--- src/rtl/ntt_pkg.sv ---
// Constants shared by the NTT coefficient slicer and packer so both agree on lane order.
// Lane 0 is the most significant W-bit field of a packed word.
package ntt_pkg;
   localparam int COEF_W     = 8;
   localparam int PACK_LANES = 8;

   function automatic int clog2(input int value);
      int r;
      r = 0;
      while ((1 << r) < value) r = r + 1;
      return r;
   endfunction
endpackage

--- src/rtl/pack_out_reg.sv ---
// Single-entry output holding register, valid/ready. Load appears one cycle later.
// Backpressure: contents hold while out_valid && !out_ready; load and pop may share an edge.
module pack_out_reg #(
   parameter int DW = 64,
   parameter int CW = 4
) (
   input  logic          clk,
   input  logic          rst_n,
   input  logic          load,
   input  logic [DW-1:0] load_data,
   input  logic [CW-1:0] load_count,
   input  logic          out_ready,
   output logic          out_valid,
   output logic [DW-1:0] out_data,
   output logic [CW-1:0] out_count
);

   // The producer only asserts load when this register is empty or draining.
   always_ff @(posedge clk or negedge rst_n) begin
      if (!rst_n) begin
         out_valid <= 1'b0;
         out_data  <= '0;
         out_count <= '0;
      end else if (load) begin
         out_valid <= 1'b1;
         out_data  <= load_data;
         out_count <= load_count;
      end else if (out_valid && out_ready) begin
         out_valid <= 1'b0;
      end
   end

endmodule

--- src/rtl/data_pack.sv ---
// Serial-to-parallel packer: LANES W-bit coefficients into one word, first coefficient in the MSB lane; word valid the cycle after completion.
// Backpressure: non-completing coefficients always accepted; a completing one waits while the output is stalled.
module data_pack
   import ntt_pkg::*;
#(
   parameter int LANES = PACK_LANES,
   parameter int W     = COEF_W
) (
   input  logic                        clk,
   input  logic                        rst_n,
   input  logic                        in_valid,
   output logic                        in_ready,
   input  logic [W-1:0]                in_data,
   input  logic                        in_last,
   output logic                        out_valid,
   input  logic                        out_ready,
   output logic [LANES*W-1:0]          out_data,
   output logic [clog2(LANES+1)-1:0]   out_count
);

   localparam int CW = clog2(LANES + 1);
   localparam int IW = clog2(LANES);

   logic [IW-1:0]      lane_cnt;
   logic [LANES*W-1:0] asm_word;
   logic [LANES*W-1:0] merged;
   logic               completing;
   logic               accept;
   logic               word_done;

   assign completing = (lane_cnt == IW'(LANES - 1)) || in_last;
   assign in_ready   = !(out_valid && !out_ready) || !completing;
   assign accept     = in_valid && in_ready;
   assign word_done  = accept && completing;

   // Lanes beyond lane_cnt are still zero, so the completed word needs no masking.
   always_comb begin
      merged = asm_word;
      for (int l = 0; l < LANES; l++) begin
         if (lane_cnt == IW'(l)) merged[LANES*W-1-l*W -: W] = in_data;
      end
   end

   always_ff @(posedge clk or negedge rst_n) begin
      if (!rst_n) begin
         lane_cnt <= '0;
         asm_word <= '0;
      end else if (word_done) begin
         lane_cnt <= '0;
         asm_word <= '0;
      end else if (accept) begin
         lane_cnt <= lane_cnt + IW'(1);
         asm_word <= merged;
      end
   end

   pack_out_reg #(
      .DW (LANES * W),
      .CW (CW)
   ) u_out_reg (
      .clk        (clk),
      .rst_n      (rst_n),
      .load       (word_done),
      .load_data  (merged),
      .load_count (CW'(lane_cnt) + CW'(1)),
      .out_ready  (out_ready),
      .out_valid  (out_valid),
      .out_data   (out_data),
      .out_count  (out_count)
   );

endmodule

--- config.mk ---
export PLATFORM = ihp-sg13g2
export DESIGN_NAME = data_pack
export DESIGN_NICKNAME = d
export VERILOG_FILES = /design/src/rtl/ntt_pkg.sv /design/src/rtl/pack_out_reg.sv /design/src/rtl/data_pack.sv
export SDC_FILE = /design/constraint.sdc
export NUM_CORES = 1
export LEC_CHECK = 0
export ABC_AREA = 1
export ABC_CLOCK_PERIOD_IN_PS = 2500
export BUFFER_PORTS_ARGS = -buffer_cell sg13g2_buf_2
export CORE_UTILIZATION = 25
export CTS_CLUSTER_SIZE = 6
export DETAILED_ROUTE_END_ITERATION = 6
export HOLD_SLACK_MARGIN = 0.03
export PLACE_DENSITY = 0.45
export SETUP_SLACK_MARGIN = 0.02
export SLEW_MARGIN = 20
export SYNTH_ARGS = -nofsm -noshare
export SYNTH_HDL_FRONTEND = slang
export SYNTH_SLANG_ARGS = --single-unit
--- constraint.sdc ---
create_clock -name clk -period 2.5 [get_ports clk]
set_input_delay 0.25 -clock clk [delete_from_list [all_inputs] [get_ports clk]]
set_output_delay 0.25 -clock clk [all_outputs]
set_load 0.01 [all_outputs]
--- ihp-sg13g2_excerpts/config.mk ---
# Excerpt of ihp-sg13g2/config.mk
# The design's config.mk overrides what is set with ?=.
export DONT_USE_CELLS += \
sg13g2_lgcp_1 \
sg13g2_sighold \
sg13g2_slgcp_1 \
sg13g2_dfrbp_2
export IO_PLACER_V ?= Metal2
export IO_PLACER_H ?= Metal3
export CORE_MARGIN ?= 17.5
export PLACE_DENSITY ?= 0.65
export MIN_ROUTING_LAYER    ?= Metal2
export MAX_ROUTING_LAYER    ?= Metal5
--- ihp-sg13g2_excerpts/tech.lef ---
# Excerpt of ihp-sg13g2/lef/sg13g2_tech.lef
LAYER Metal2
  TYPE ROUTING ;
  DIRECTION VERTICAL ;
  PITCH 0.48 ;
  WIDTH 0.20 ;
END Metal2
LAYER Metal3
  TYPE ROUTING ;
  DIRECTION HORIZONTAL ;
  PITCH 0.42 ;
  WIDTH 0.20 ;
END Metal3
LAYER Metal4
  TYPE ROUTING ;
  DIRECTION VERTICAL ;
  PITCH 0.48 ;
  WIDTH 0.20 ;
END Metal4
LAYER Metal5
  TYPE ROUTING ;
  DIRECTION HORIZONTAL ;
  PITCH 0.42 ;
  WIDTH 0.20 ;
END Metal5
# Excerpt of ihp-sg13g2/lef/sg13g2_stdcell.lef
SITE CoreSite
  CLASS CORE ;
  SIZE 0.48 BY 3.78 ;
END CoreSite
--- ihp-sg13g2_excerpts/setRC.tcl ---
# Excerpt of ihp-sg13g2/setRC.tcl
# Resistance in kohm and capacitance in pF, per um of wire. Final timing uses extracted values instead.
set_layer_rc -layer Metal2 -resistance 2.53519E-03 -capacitance 1.69121E-04
set_layer_rc -layer Metal3 -resistance 1.54329E-03 -capacitance 1.82832E-04
set_layer_rc -layer Metal4 -resistance 6.31424E-04 -capacitance 1.66454E-04
set_layer_rc -layer Metal5 -resistance 6.84051E-04 -capacitance 8.57431E-05
set_wire_rc -signal -resistance 2.07259E-03 -capacitance 1.73072E-04
set_wire_rc -clock -resistance 2.48603E-03 -capacitance 1.44812E-04
--- ihp-sg13g2_excerpts/cells.lib ---
/* Excerpt of the cell library that the flow read, with its values unchanged. It holds, for a
   selection of cell families, the type with the most instances after synthesis of the first run.
   Some cells of the worst setup path after layout of the first run are included. Some of that
   path's arcs have their delay table, in full. Other cells, attributes and tables are omitted. */
/* ihp-sg13g2/lib/sg13g2_stdcell_typ_1p20V_25C.lib */
library (sg13g2_stdcell_typ_1p20V_25C) {
  delay_model : table_lookup;
  capacitive_load_unit (1,pf);
  leakage_power_unit : "1pW";
  time_unit : "1ns";
  voltage_unit : "1V";
  nom_temperature : 25;
  nom_voltage : 1.2;
  operating_conditions (sg13g2_stdcell_typ_1p20V_25C) {
    process : 1;
    temperature : 25;
    voltage : 1.2;
  }
  lu_table_template (TIMING_DELAY_7x7ds1) {
    variable_1 : input_net_transition;
    variable_2 : total_output_net_capacitance;
  }
  cell (sg13g2_buf_1) {
    area : 7.2576;
    pin (X) {
      direction : "output";
      function : "A";
      max_capacitance : 0.3;
      timing () {
        related_pin : "A";
        timing_sense : positive_unate;
        timing_type : combinational;
        cell_fall (TIMING_DELAY_7x7ds1) {
          index_1 ("0.0186, 0.0966, 0.174, 0.3294, 0.6408, 1.263, 2.5074");
          index_2 ("0.001, 0.0234, 0.039, 0.0648, 0.108, 0.18, 0.3");
          values ( \
            "0.0526983, 0.107891, 0.142774, 0.200168, 0.296146, 0.455843, 0.722237", \
            "0.0854813, 0.142136, 0.177085, 0.234525, 0.330515, 0.491617, 0.756459", \
            "0.105421, 0.163464, 0.198522, 0.256115, 0.352066, 0.511884, 0.778005", \
            "0.132725, 0.194589, 0.229552, 0.287209, 0.383192, 0.54323, 0.809102", \
            "0.16867, 0.237272, 0.27227, 0.32979, 0.425438, 0.585066, 0.851331", \
            "0.212305, 0.292907, 0.329177, 0.387075, 0.482603, 0.641712, 0.908017", \
            "0.262584, 0.362418, 0.402889, 0.463657, 0.559591, 0.719389, 0.985341" \
          );
        }
      }
    }
    pin (A) {
      direction : "input";
      capacitance : 0.00226339;
    }
  }
  cell (sg13g2_buf_2) {
    area : 9.072;
    cell_leakage_power : 181.545;
    pin (X) {
      direction : "output";
      function : "A";
      max_capacitance : 0.6;
    }
    pin (A) {
      direction : "input";
      capacitance : 0.00261926;
    }
  }
  cell (sg13g2_dfrbpq_1) {
    area : 48.9888;
    cell_leakage_power : 510.516;
    pin (Q) {
      direction : "output";
      function : "IQ";
      max_capacitance : 0.3;
      timing () {
        related_pin : "CLK";
        timing_sense : non_unate;
        timing_type : rising_edge;
        cell_rise (TIMING_DELAY_7x7ds1) {
          index_1 ("0.0186, 0.0966, 0.174, 0.3294, 0.6408, 1.263, 2.5074");
          index_2 ("0.001, 0.0234, 0.039, 0.0648, 0.108, 0.18, 0.3");
          values ( \
            "0.156312, 0.221556, 0.264872, 0.336742, 0.456284, 0.655461, 0.98727", \
            "0.193883, 0.259702, 0.303134, 0.374646, 0.494267, 0.693571, 1.02603", \
            "0.219552, 0.28525, 0.328671, 0.400172, 0.519756, 0.718981, 1.05283", \
            "0.258003, 0.323679, 0.367198, 0.438686, 0.558207, 0.75734, 1.0894", \
            "0.313349, 0.378983, 0.422406, 0.494019, 0.613563, 0.812697, 1.14462", \
            "0.389671, 0.455303, 0.498808, 0.570266, 0.689911, 0.889149, 1.22102", \
            "0.492522, 0.55849, 0.601935, 0.673454, 0.793027, 0.992345, 1.32417" \
          );
        }
      }
    }
    pin (CLK) {
      direction : "input";
      capacitance : 0.00276968;
    }
    pin (D) {
      direction : "input";
      capacitance : 0.00141962;
    }
    pin (RESET_B) {
      direction : "input";
      capacitance : 0.00508666;
    }
    ff (IQ,IQN) {
      clear : "RESET_B'";
      clocked_on : "CLK";
      next_state : "D";
    }
  }
  cell (sg13g2_nand2_1) {
    area : 7.2576;
    cell_leakage_power : 81.2456;
    pin (Y) {
      direction : "output";
      function : "!(A*B)";
      max_capacitance : 0.3;
      timing () {
        related_pin : "B";
        timing_sense : negative_unate;
        timing_type : combinational;
        cell_fall (TIMING_DELAY_7x7ds1) {
          index_1 ("0.0186, 0.0966, 0.174, 0.3294, 0.6408, 1.263, 2.5074");
          index_2 ("0.001, 0.0234, 0.039, 0.0648, 0.108, 0.18, 0.3");
          values ( \
            "0.0350609, 0.128175, 0.191859, 0.297118, 0.473446, 0.766725, 1.25585", \
            "0.0596944, 0.16506, 0.229528, 0.335047, 0.5114, 0.805367, 1.2942", \
            "0.0739712, 0.196359, 0.264002, 0.370969, 0.547623, 0.84148, 1.33094", \
            "0.0923331, 0.247586, 0.323694, 0.43819, 0.618674, 0.913244, 1.40263", \
            "0.116725, 0.327295, 0.421046, 0.55329, 0.750662, 1.05624, 1.54838", \
            "0.151386, 0.445147, 0.56843, 0.735453, 0.970356, 1.31214, 1.83084", \
            "0.202186, 0.606791, 0.781096, 1.00635, 1.30755, 1.72415, 2.31785" \
          );
        }
      }
    }
    pin (A) {
      direction : "input";
      capacitance : 0.00288593;
    }
    pin (B) {
      direction : "input";
      capacitance : 0.00297812;
    }
  }
  cell (sg13g2_o21ai_1) {
    area : 9.072;
    cell_leakage_power : 126.64;
    pin (Y) {
      direction : "output";
      function : "!((A1+A2)*B1)";
      max_capacitance : 0.3;
    }
    pin (A1) {
      direction : "input";
      capacitance : 0.00337155;
    }
    pin (A2) {
      direction : "input";
      capacitance : 0.0033406;
    }
    pin (B1) {
      direction : "input";
      capacitance : 0.00320963;
    }
  }
}
# The excerpt's cells in the synthesized netlist of the first run
# synth_cell_usage
lib_cell	count	area_um2
nand2_1	439	3186.1
dfrbpq_1	136	6662.5
o21ai_1	64	580.6
buf_2	17	154.2
buf_1	4	29.0
other types (15)	76	885.4
all cells	736	11497.9

# Slew, load and delay along the final worst setup path of the first run
# Loads are pin plus wire capacitance. Wire resistance can move a delay away from a plain table lookup.
# layout_launch
kind	flip-flop to flip-flop
launch_clk_at_ns	0.3587
# layout_arcs
lib_cell	arc	edge_in_out	input_wire_delay_ns	input_slew_ns	output_load_pF	cell_delay_ns
dfrbpq_1	CLK to Q	rise to rise	0.0000	0.0226	0.0448	0.2825
nand3_1	A to Y	rise to fall	0.0005	0.1865	0.0162	0.2022
nand2_2	A to Y	fall to rise	0.0002	0.1747	0.0222	0.1013
nand3b_1	B to Y	rise to fall	0.0000	0.0812	0.0412	0.3261
buf_1	A to X	fall to fall	0.0005	0.3559	0.0360	0.2258
buf_1	A to X	fall to fall	0.0013	0.1197	0.0312	0.1657
nand2_1	A to Y	fall to rise	0.0003	0.1026	0.0066	0.0662
nand2_1	B to Y	rise to fall	0.0001	0.0508	0.0019	0.0492
# layout_capture
arrival_ns	1.7806
required_ns	2.7506
setup_slack_ns	0.9700

==> results of run 1 <==
[tightest hold or removal path, delay by kind of cell]
kind / cells / cell delay, ns
buffers and inverters: 1 / 0.08
and+or+nand+nor: 2 / 0.10
[state kept, by name, summed over array words and instances, names as in the netlist]
register             cells
u_out_reg.out_valid      1
u_out_reg.out_count      4
lane_cnt                 3
asm_word                64
u_out_reg.out_data      64
[worst paths after layout]
| check | endpoint | from | depth (start not counted) |
|---|---|---|---|
| worst max-delay path | u_out_reg.out_data[55] | lane_cnt[2] | 7 |
| worst min-delay path | lane_cnt[0] | in_valid | 3 |
| worst max register to register | u_out_reg.out_data[55] | lane_cnt[2] | 7 |
| worst min register to register | asm_word[4] | asm_word[4] | 1 |
| max in group asynchronous | u_out_reg.out_data[5] | rst_n | 4 |
| min in group asynchronous | asm_word[33] | rst_n | 1 |
[final cells by class]
| class | count | share of cell area |
|---|---|---|
| clock buffer | 49 | 0.109 |
| clock inverter | 8 | 0.00316 |
| inverter | 14 | 0.00593 |
| multi-input combinational | 544 | 0.302 |
| sequential | 136 | 0.484 |
| timing repair buffer | 161 | 0.0959 |
[power breakdown]
| part | internal [mW] | switching [mW] |
|---|---|---|
| logic | 0.276 | 0.447 |
| registers | 3.38 | 0.106 |
| clock network | 1.90 | 0.784 |
[logic make-up after synthesis]
logic type | Yosys count | share of synthesized area
flops | 136 | 0.579
buf+inv | 56 | 0.0590
simple gates | 477 | 0.308
xor+xnor | 2 | 0.00252
compound gates | 65 | 0.0513
[stage by stage]
stage,std cells,total power [mW],utilization
2_1_floorplan,736,3.94,-
3_3_place_gp,855,4.26,0.270
3_5_place_dp,855,4.26,0.270
4_1_cts,912,6.98,0.304
5_1_grt,912,7.18,0.304
6_report,912,6.90,0.304
[cell usage in the layout, fill, tap and decap left out, drive strengths merged]
| master | synthesis | layout |
|---|---|---|
| nand2 | 448 | 448 |
| buf | 42 | 210 |
| dfrbpq | 136 | 136 |
| o21ai | 64 | 64 |
| inv | 14 | 22 |
| nor2 | 13 | 13 |
| nor2b | 10 | 10 |
| nand3 | 3 | 3 |
| nor3 | 1 | 1 |
| nand3b | 1 | 1 |
| xnor2 | 1 | 1 |
| nand2b | 1 | 1 |
| xor2 | 1 | 1 |
| a21oi | 1 | 1 |
[metal layers]
layer,track usage,up-vias
Metal2,0.120,2230
Metal1,-,2737
Metal4,0,0
Metal5,0,-
Metal3,0.0933,34
[synthesized netlist by cell type]
| cell | instances |
|---|---|
| xnor2_1 | 1 |
| nor3_2 | 1 |
| buf_4 | 9 |
| xor2_1 | 1 |
| buf_1 | 4 |
| nand2b_1 | 1 |
| o21ai_1 | 64 |
| nand2_1 | 439 |
| nand2_2 | 9 |
| inv_1 | 13 |
| nor2b_1 | 10 |
| dfrbpq_1 | 136 |
| buf_2 | 17 |
| nand3b_1 | 1 |
| nor2_1 | 12 |
| inv_4 | 1 |
| buf_8 | 12 |
| nand3_1 | 3 |
| a21oi_1 | 1 |
| nor2_2 | 1 |
==> results by group, run 1 <==
Synth
  – Syn. warnings: 1
  – Top cell type by total area after synthesis: dfrbpq_1
  – Area contributors post-synth: dfrbpq_1 58%, nand2_1 28%, o21ai_1 5.0%
  – Synthesized netlist cell count: 736
  – Yosys reg bits: 136
  – Syn_nets: 749
  – Synthesized area: 0.0115 mm^2
  – Syn_area_per_cell: 15.6 um^2
  – Cell variety after synth: 20
  – Sequential-to-total area share from yosys stat: 0.579
  – Post-synth top area share: 0.579

STA
  – Final WS setup: 0.970 ns
  – Final TNS setup: 0 ns
  – Final slew viol count: 0
  – RSZ-0062 raised after global routing: no
  – Layout Skew: about 0.013 ns
  – Final setup viols: 0
  – Post-layout minimum cycle time: roughly 1.5 ns
  – Relative slew slack: 0.852
  – Fmax achieved: 0.654 GHz
  – Final-report hold violation count: 0
  – Slew @ Worst Pin: 0.370 ns
  – Final period util: 0.612
  – Fin Hold WS: 0.111 ns
  – Max-fanout violation count: 1

Clock tree
  – CTS root buf: buf_8
  – CTS tree: built
  – CTS Hold Bufs: 0
  – CTS Buffer Depth: 3
  – Clk sinks: 136
  – TritonCTS Buffers: 49
  – H-tree levels: 5
  – Clock Latency Late Sink: 0.37 ns
  – Post-CTS setup buffers: 0
  – Clock transition at the registers of the reported paths: 0.02 ns
  – CTS resizes: 0

Placement
  – Placer Congestion: roughly 0.48
  – IO Port Bufs: between 80 and 90
  – Hpwl dp: 18000 um
  – Post-place setup slack: 0.919 ns
  – Cell Area, Placed: approximately 0.012 mm^2

Routing
  – Vias post-DR: 5001
  – DR DRC count: 0
  – Detail Route Antenna Nets: 0
  – Starting DRC count in detailed routing: 124
  – Post-DR vias/cell: approximately 5.5
  – Metal3 routed WL: 11800 um
  – Routed wl Metal4: ~120 um
  – Wirelength per Cell: 26.8 um
  – DRT Pass-1 Iters: 4
  – Post-Route WL: about 24000 um
  – Metal2 wire length: 12600 um
  – Top Metal Used: Metal4

Die
  – Die height: 249 um
  – FP Rows: 56
  – Die span in x: 249 um
  – # IOs: 83
  – Core ar.: 0.0453 mm^2
  – DIE AREA: about 0.062 mm^2
  – Starting Density: 0.254
  – TAP cells: 0

Setup path
  – Worst path cell trace: nand3_1, nand2_2, nand3b_1, buf_1, buf_1, nand2_1, nand2_1
  – Critical Path End Type: flip-flop
  – Startpoint types: flip-flop
  – CP max FO: 8
  – WP data arrival: 1.78 ns
  – Setup CP Type: flip-flop to flip-flop
  – Req. time, crit path: 2.75 ns
  – CP max stage cell: nand3b_1
  – Setup slack, reg-to-reg: 0.97 ns
  – Number of buffers and inverters on the critical path: 2
  – Max incr delay on CP: roughly 0.33 ns
  – Delay-heaviest family, CP: simple AND/OR/NAND/NOR gates

Layout
  – Share of layout cells above drive strength 1: 0.159
  – Area growth syn-to-layout: 19.8%
  – Fill count: 3056
  – FF/Latch Area: 0.00666 mm^2
  – Ant diodes: 0
  – Layout Nets: 919
  – Multi-input logic area: 0.00416 mm^2
  – Fin area: 0.0138 mm^2

GRT
  – Number of global-route vias before repair: 5371
  – First-pass GRT wire length: around 37000 um
  – Total gr overflow: 0
  – Initial antenna violation count: 0
  – Largest net degree at the start of global routing: 17
  – Tot GR Track Use: 0.0527

Outcome
  – Violated checks: fanout limit
  – Status: finished, violations left

Pwr
  – Leakage: around 2000 nW
  – IR drop worst, VDD: 9070 uV
  – Pwr/cell area: 501 mW/mm^2

Run
  – Max Cap Viol: 0

Worst hold path
  – Path category of the worst min-delay check: primary input to flip-flop
No activity file was read; power rests on OpenSTA's default activity.
==> run 2: changes to the inputs <==
--- a/config.mk
+++ b/config.mk
@@ -5,8 +5,8 @@
 export SDC_FILE = /design/constraint.sdc
 export NUM_CORES = 1
 export LEC_CHECK = 0
-export ABC_AREA = 1
-export ABC_CLOCK_PERIOD_IN_PS = 2500
+export ABC_AREA = 0
+export ABC_CLOCK_PERIOD_IN_PS = 1500
 export BUFFER_PORTS_ARGS = -buffer_cell sg13g2_buf_2
 export CORE_UTILIZATION = 25
 export CTS_CLUSTER_SIZE = 6
==> constraint.sdc (replaced) <==
create_clock -name clk -period 1.5 [get_ports clk]
set_input_delay 0.15 -clock clk [delete_from_list [all_inputs] [get_ports clk]]
set_output_delay 0.15 -clock clk [all_outputs]
set_load 0.01 [all_outputs]
==> run 2 against run 1 <==
The flow still finishes with violations (fanout limit). Critical endpoint is now in_ready. Sequential power up 68%. Clock skew down 0.0074 ns. Worst setup slack lost 0.83 ns. Critical path type is now flip-flop to primary output. Largest cell class unchanged. Synthesized cell count is 29% lower. Non-clock buffer count increased by 7. Global-route usage down 0.14 points. Largest power group unchanged. Clock-buffer cell count unchanged.
==> results by group, run 2 <==
Clock tree
  – H-tree levels: 5
  – TritonCTS Buffers: 49
  – Clock transition at the registers of the reported paths: 0.02 ns
  – CTS root buf: buf_8
  – Clk sinks: between 100 and 150
  – Clock Latency Late Sink: roughly 0.37 ns
  – CTS Buffer Depth: 3
  – CTS resizes: 0
  – CTS tree: built

GRT
  – Largest net degree at the start of global routing: 17
  – First-pass GRT wire length: ~36000 um
  – Number of global-route vias before repair: 4809
  – Initial antenna violation count: 0
  – Total gr overflow: 0
  – Tot GR Track Use: 0.0513

Layout
  – Multi-input logic area: 0.00427 mm^2
  – Area growth syn-to-layout: 20.7%
  – FF/Latch Area: 0.00666 mm^2
  – Share of layout cells above drive strength 1: 0.226
  – Commonest non-fill, non-tap cell in the layout: mux2_1
  – Fin area: 0.0142 mm^2
  – Largest registers: asm_word: 64 flops, u_out_reg.out_data: 64 flops, u_out_reg.out_count: 4 flops
  – Ant diodes: 0
  – Most frequent cells in the layout: 152 x mux2_1, 136 x dfrbpq_1, 96 x buf_2, 57 x buf_1, 54 x nor2b_1
  – Final core occ: 0.310
  – Fill count: 2949
  – Layout Nets: between 700 and 800

Outcome
  – Status: finished, violations left
  – Violated checks: fanout limit

STA
  – Final period util: 0.905
  – Fin Hold WS: 0.0468 ns
  – RSZ-0062 raised after global routing: no
  – Final-report hold violation count: 0
  – Fmax achieved: 0.736 GHz
  – Post-layout minimum cycle time: 1.36 ns
  – Max-fanout violation count: 1
  – Final TNS setup: 0 ns
  – Final setup viols: 0
  – Relative slew slack: 0.870
  – Slew @ Worst Pin: 0.327 ns
  – Final slew viol count: 0
  – Layout Skew: 0.00558 ns

Synth
  – Cell variety after synth: 27
  – Primary FF master, synth: dfrbpq_1
  – Syn. warnings: 1
  – Synthesized area: 0.0117 mm^2
  – Syn_nets: 539
  – Synthesized netlist cell count: 526
  – Post-synth top area share: 0.568
  – Count leader, synth: mux2_1
  – Area contributors post-synth: dfrbpq_1 57%, mux2_1 24%, nor2b_1 4.2%
  – Synth cell count leaders: 152 x mux2_1, 136 x dfrbpq_1, 54 x nor2b_1
  – Top cell type by total area after synthesis: dfrbpq_1
  – Sequential-to-total area share from yosys stat: 0.568
  – Yosys reg bits: 136
  – Syn_area_per_cell: ~22 um^2

Die
  – Die span in x: 252 um
  – FP Rows: 56
  – # IOs: 83
  – Core ar.: 0.0457 mm^2
  – TAP cells: 0
  – Starting Density: 0.257
  – DIE AREA: 0.0633 mm^2
  – Die height: 252 um

Pwr
  – Int Power: 9.61 mW
  – Leakage: 2070 nW
  – Power after layout: 11.8 mW
  – Sequential power share: 0.497
  – Pwr/cell area: 831 mW/mm^2
  – Logic pwr share: 0.122
  – IR drop worst, VDD: about 15000 uV
  – Net Sw Frac: 0.183
  – Clk pwr share: 0.381
  – Net switching power: between 2 and 2.5 mW

Placement
  – Cell Area, Placed: 0.0125 mm^2
  – IO Port Bufs: 82
  – Placer Congestion: 0.470
  – Hpwl dp: approximately 18000 um

Setup path
  – CP max FO: 8
  – WP data arrival: 1.21 ns
  – Critical Path End Type: primary output
  – Setup slack, reg-to-reg: ~0.17 ns
  – Worst R2R Path Depth: 6
  – Setup crit start: lane_cnt[2]
  – Crit path capture: in_ready
  – Worst reg2reg endpoint: u_out_reg.out_data[48]
  – Startpoint types: flip-flop
  – Setup CP Type: flip-flop to primary output
  – Req. time, crit path: 1.35 ns
  – Critical R2R Launch: lane_cnt[2]

Routing
  – Wirelength per Cell: 34.5 um
  – DRT Pass-1 Iters: 4
  – Post-Route WL: 24100 um
  – Detail Route Antenna Nets: 0
  – DR DRC count: 0
  – Starting DRC count in detailed routing: between 100 and 150
  – Vias post-DR: 4230
  – Post-DR vias/cell: 6.06

Run
  – Max Cap Viol: 0

Worst hold path
  – Path category of the worst min-delay check: primary input to flip-flop
[run 2: cell types whose count changed after synthesis, moves of 3 or more]
cell      previous run  this run
buf_1                4        23
buf_4                9         1
inv_1               13        20
nand2b_1             1         4
nor2_1              12         7
o21ai_1             64        31
a22oi_1              0         9
a21o_1               0         3
nand3b_1             1         8
nor2b_1             10        54
nand2_2              9         0
nand2_1            439        34
mux2_1               0       152
[run 2: per-stage QoR]
stage               setup WS, ns  cells
floorplan                  0.402    526
global placement           0.198    636
detailed placement         0.129    636
CTS                        0.113    697
global route              0.0525    698
finish                     0.142    698
[run 2: repair_timing]
action / in CTS / in global routing
setup endpoints to repair: 0 / 1
endpoints found under the hold margin: 4 / 0
hold buffers: 4 / 0
setup buffers: 0 / 1
[run 2: worst max-delay path: stages, from the launching register on]
cell      delay (ns)
dfrbpq_1        0.26
nand3_1         0.12
buf_1           0.16
nand2_1         0.10
nand2b_1        0.10
buf_2           0.10
[run 2: layer usage]
layer   track usage  routed length (um)  up-vias
Metal5            0                   0        -
Metal4            0                 151        0
Metal3       0.0884               11200       33
Metal2        0.119               12700     1964
Metal1            -                   -     2233
[run 2: worst min path at each step]
stage                start                      to  slack [ns]  cells past startpoint
6_report        in_data[6]            asm_word[38]        0.05                      3
5_1_grt              rst_n  u_out_reg.out_data[51]        0.04                      1
4_1_cts            in_last             lane_cnt[1]        0.03                      3
3_5_place_dp   asm_word[5]             asm_word[5]        0.27                      1
3_3_place_gp   asm_word[2]             asm_word[2]        0.27                      1
2_1_floorplan        rst_n             asm_word[0]        0.25                      0
[run 2: area by class of cell]
| cell class | instances | share of cell area |
|---|---|---|
| flip-flops and latches | 136 | 0.470 |
| clock inverters | 8 | 0.00307 |
| multi-input cells | 317 | 0.302 |
| clock buffers | 49 | 0.106 |
| repair buffers | 168 | 0.111 |
| inverters | 20 | 0.00769 |
[run 2: logic make-up (layout without fill, tap and decap cells)]
kind of cell           count (synthesis)  count (layout)  synth area share
flip-flops                           136             136             0.568
XOR/XNOR                               1               1           0.00124
buffers and inverters                 73             245            0.0682
multiplexers                         152             152             0.235
AO/OA/AOI/OAI                         47              47            0.0396
AND/OR/NAND/NOR                      117             117            0.0883
[run 2: power by group through the flow]
stage / clock [mW] / sequential (mW) / combinational, mW
after floorplan: 0 / 5.91 / 0.837
after global routing: 4.70 / 5.90 / 1.58
final: 4.48 / 5.85 / 1.43
after detailed placement: 0 / 5.90 / 1.46
after global placement: 0 / 5.89 / 1.46
after CTS: 4.52 / 5.86 / 1.48
==> run 3: changes to the inputs <==
--- a/config.mk
+++ b/config.mk
@@ -17,4 +17,5 @@
 export SLEW_MARGIN = 20
 export SYNTH_ARGS = -nofsm -noshare
 export SYNTH_HDL_FRONTEND = slang
+export SYNTH_HIERARCHICAL = 1
 export SYNTH_SLANG_ARGS = --single-unit
==> run 3 against run 2 <==
Sequential power about the same. Critical path type is now flip-flop to flip-flop. First-iteration DRC count decreased by 0.89%. Worst setup slack improved by 0.0083 ns. Global-route usage increased by 0.32 points. Non-clock buffer count decreased by 30. Highest routed layer unchanged. The run still ends with fanout limit unresolved. Worst hold slack improved by 0.034 ns.
==> results by group, run 3 <==
Synth
  – Post-synth top area share: 0.586
  – Primary FF master, synth: dfrbpq_1
  – Synthesized netlist cell count: 528
  – Cell variety after synth: 30
  – Compound-Gate Fraction of Synth Area: 0.0995
  – Top cell type by total area after synthesis: dfrbpq_1
  – Post-synthesis mux area share: 0.162
  – Synthesized area: between 0.01 and 0.015 mm^2
  – Yosys reg bits: 136
  – Syn. warnings: 4
  – Largest family of logic cells by synthesized area: multiplexers
  – Area contributors post-synth: dfrbpq_1 59%, mux2_1 13%, a21o_1 5.8%
  – Count leader, synth: dfrbpq_1
  – Synth cell count leaders: 136 x dfrbpq_1, 83 x mux2_1, 53 x nand2_1
  – Syn_nets: 541
  – Simple-gate area share of the yosys netlist: 0.0994
  – XOR/XNOR Fraction of Synth Area: 0.00383
  – Syn_area_per_cell: 21.5 um^2
  – Sequential-to-total area share from yosys stat: 0.586

Routing
  – Post-DR vias/cell: 6.22
  – Detail Route Antenna Nets: 0
  – DR DRC count: 0
  – Starting DRC count in detailed routing: 111
  – DRT Pass-1 Iters: 4
  – Vias post-DR: ~4300
  – Post-Route WL: 24800 um
  – Wirelength per Cell: 35.7 um

GRT
  – First-pass GRT wire length: 36900 um
  – Number of global-route vias before repair: 4842
  – Largest net degree at the start of global routing: 17
  – Initial antenna violation count: 0
  – Total gr overflow: 0
  – Tot GR Track Use: 0.0544

Clock tree
  – Clk sinks: about 140
  – Clock transition at the registers of the reported paths: about 0.030 ns
  – CTS tree: built
  – CTS root buf: buf_8
  – CTS Buffer Depth: 3
  – TritonCTS Buffers: 49
  – CTS resizes: 0
  – Post-CTS setup buffers: 0
  – H-tree levels: 5
  – Clock Latency Late Sink: around 0.37 ns

Placement
  – Inst Count DP: 637
  – IO Port Bufs: approximately 80
  – Placer Congestion: 0.489
  – Hpwl dp: approximately 18000 um
  – Post-place setup slack: 0.148 ns

Worst hold path
  – Hold EP: lane_cnt[1]
  – Path category of the worst min-delay check: primary input to flip-flop
  – Hold_sp: in_valid
  – Worst hold stages: 4

Layout
  – Commonest non-fill, non-tap cell in the layout: dfrbpq_1
  – Share of layout cells above drive strength 1: 0.243
  – Most frequent cells in the layout: 136 x dfrbpq_1, 93 x buf_2, 83 x mux2_1, 53 x nand2_1, 52 x a21o_1
  – Layout Nets: 702
  – Largest registers: asm_word: 64 flops, u_out_reg/out_data: 64 flops, u_out_reg/out_count: 4 flops
  – Ant diodes: 0
  – Post-route insts no fill: between 600 and 700
  – Area growth syn-to-layout: 20.1%

STA
  – Final TNS setup: 0 ns
  – Final slew viol count: 0
  – Final WS setup: around 0.15 ns
  – Layout Skew: 0.00496 ns
  – Max-fanout violation count: 1
  – Post-layout minimum cycle time: around 1.3 ns
  – Relative slew slack: 0.874
  – RSZ-0062 raised after global routing: no
  – Fin Hold WS: between 0.08 and 0.09 ns
  – Fmax achieved: 0.741 GHz
  – Final-report hold violation count: 0
  – Slew @ Worst Pin: 0.316 ns
  – Final period util: 0.900
  – Final setup viols: 0

Pwr
  – Pwr/cell area: 863 mW/mm^2
  – IR drop worst, VDD: 8760 uV
  – Leakage: a little over 2000 nW
  – Power after layout: 11.8 mW

Setup path
  – Critical Path End Type: flip-flop
  – WP data arrival: 1.60 ns
  – Critical R2R Launch: lane_cnt[1]
  – Setup slack, reg-to-reg: 0.15 ns
  – CP max FO: 8
  – Worst R2R Path Depth: 7
  – Setup CP Type: flip-flop to flip-flop
  – Worst reg2reg endpoint: u_out_reg/out_data[43]
  – Req. time, crit path: about 1.8 ns
  – Startpoint types: flip-flop

Die
  – Starting Density: 0.253
  – Die span in x: between 200 and 250 um
  – Die height: 248 um
  – FP Rows: 56
  – # IOs: 83
  – DIE AREA: between 0.06 and 0.07 mm^2
  – Core ar.: 0.0450 mm^2
  – TAP cells: 0

Run
  – Max Cap Viol: 0

Outcome
  – Violated checks: fanout limit
  – Status: finished, violations left
-- run 3: stage by stage --
| step | instance area [um^2] | util |
|---|---|---|
| after floorplan | 11400 | - |
| after global placement | 12100 | 0.269 |
| after detailed placement | 12100 | 0.269 |
| after CTS | 13700 | 0.303 |
| after global routing | 13700 | 0.303 |
| final | 13700 | 0.303 |
-- run 3: what timing repair did --
action | in CTS | in global routing
setup endpoints to repair | 0 | 0
endpoints found under the hold margin | 1 | 0
hold buffers | 1 | 0
-- run 3: metal layers --
metal	GRT usage	wire (um)	vias to the layer above
Metal5	0	0	-
Metal4	0	130	0
Metal3	0.0917	11700	32
Metal2	0.130	13000	2044
Metal1	-	-	2249
-- run 3: cell type report --
type / instances / area, um^2
clock buffer: 49 / 1500
multi-input combinational: 348 / 4150
fill: 2945 / 31400
inverter: 16 / 88.9
clock inverter: 8 / 43.5
timing repair buffer: 138 / 1210
sequential: 136 / 6660
-- run 3: worst max path at each step --
stage                startpoint                endpoint  slack (ns)  cells past startpoint
global placement    lane_cnt[1]  u_out_reg/out_data[50]        0.19                      7
finish              lane_cnt[1]  u_out_reg/out_data[43]        0.15                      7
floorplan           lane_cnt[1]  u_out_reg/out_data[52]        0.22                     11
detailed placement  lane_cnt[1]  u_out_reg/out_data[43]        0.15                      7
global route        lane_cnt[1]  u_out_reg/out_data[44]        0.03                      7
CTS                 lane_cnt[1]  u_out_reg/out_data[37]        0.14                      7
-- run 3: worst max-delay path, cell delays in order (launching register included) --
cell	delay, ns
dfrbpq_1	0.25
nand3_1	0.13
nand2_1	0.08
nand3_1	0.11
inv_1	0.12
buf_2	0.18
buf_2	0.17
mux2_1	0.18
-- run 3: logic make-up (layout without fill, tap and decap cells) --
group	count (synthesis)	after routing
and+or+nand+nor	142	142
muxes	100	100
DFF	136	136
xor gates and xnor gates	3	3
buffers and inverters	44	211
AOI/OAI and AO/OA	103	103
-- run 3: power by group --
part	internal [mW]	switching, mW
Sequential	5.65	0.188
Clock	3.17	1.34
Combinational	0.727	0.704
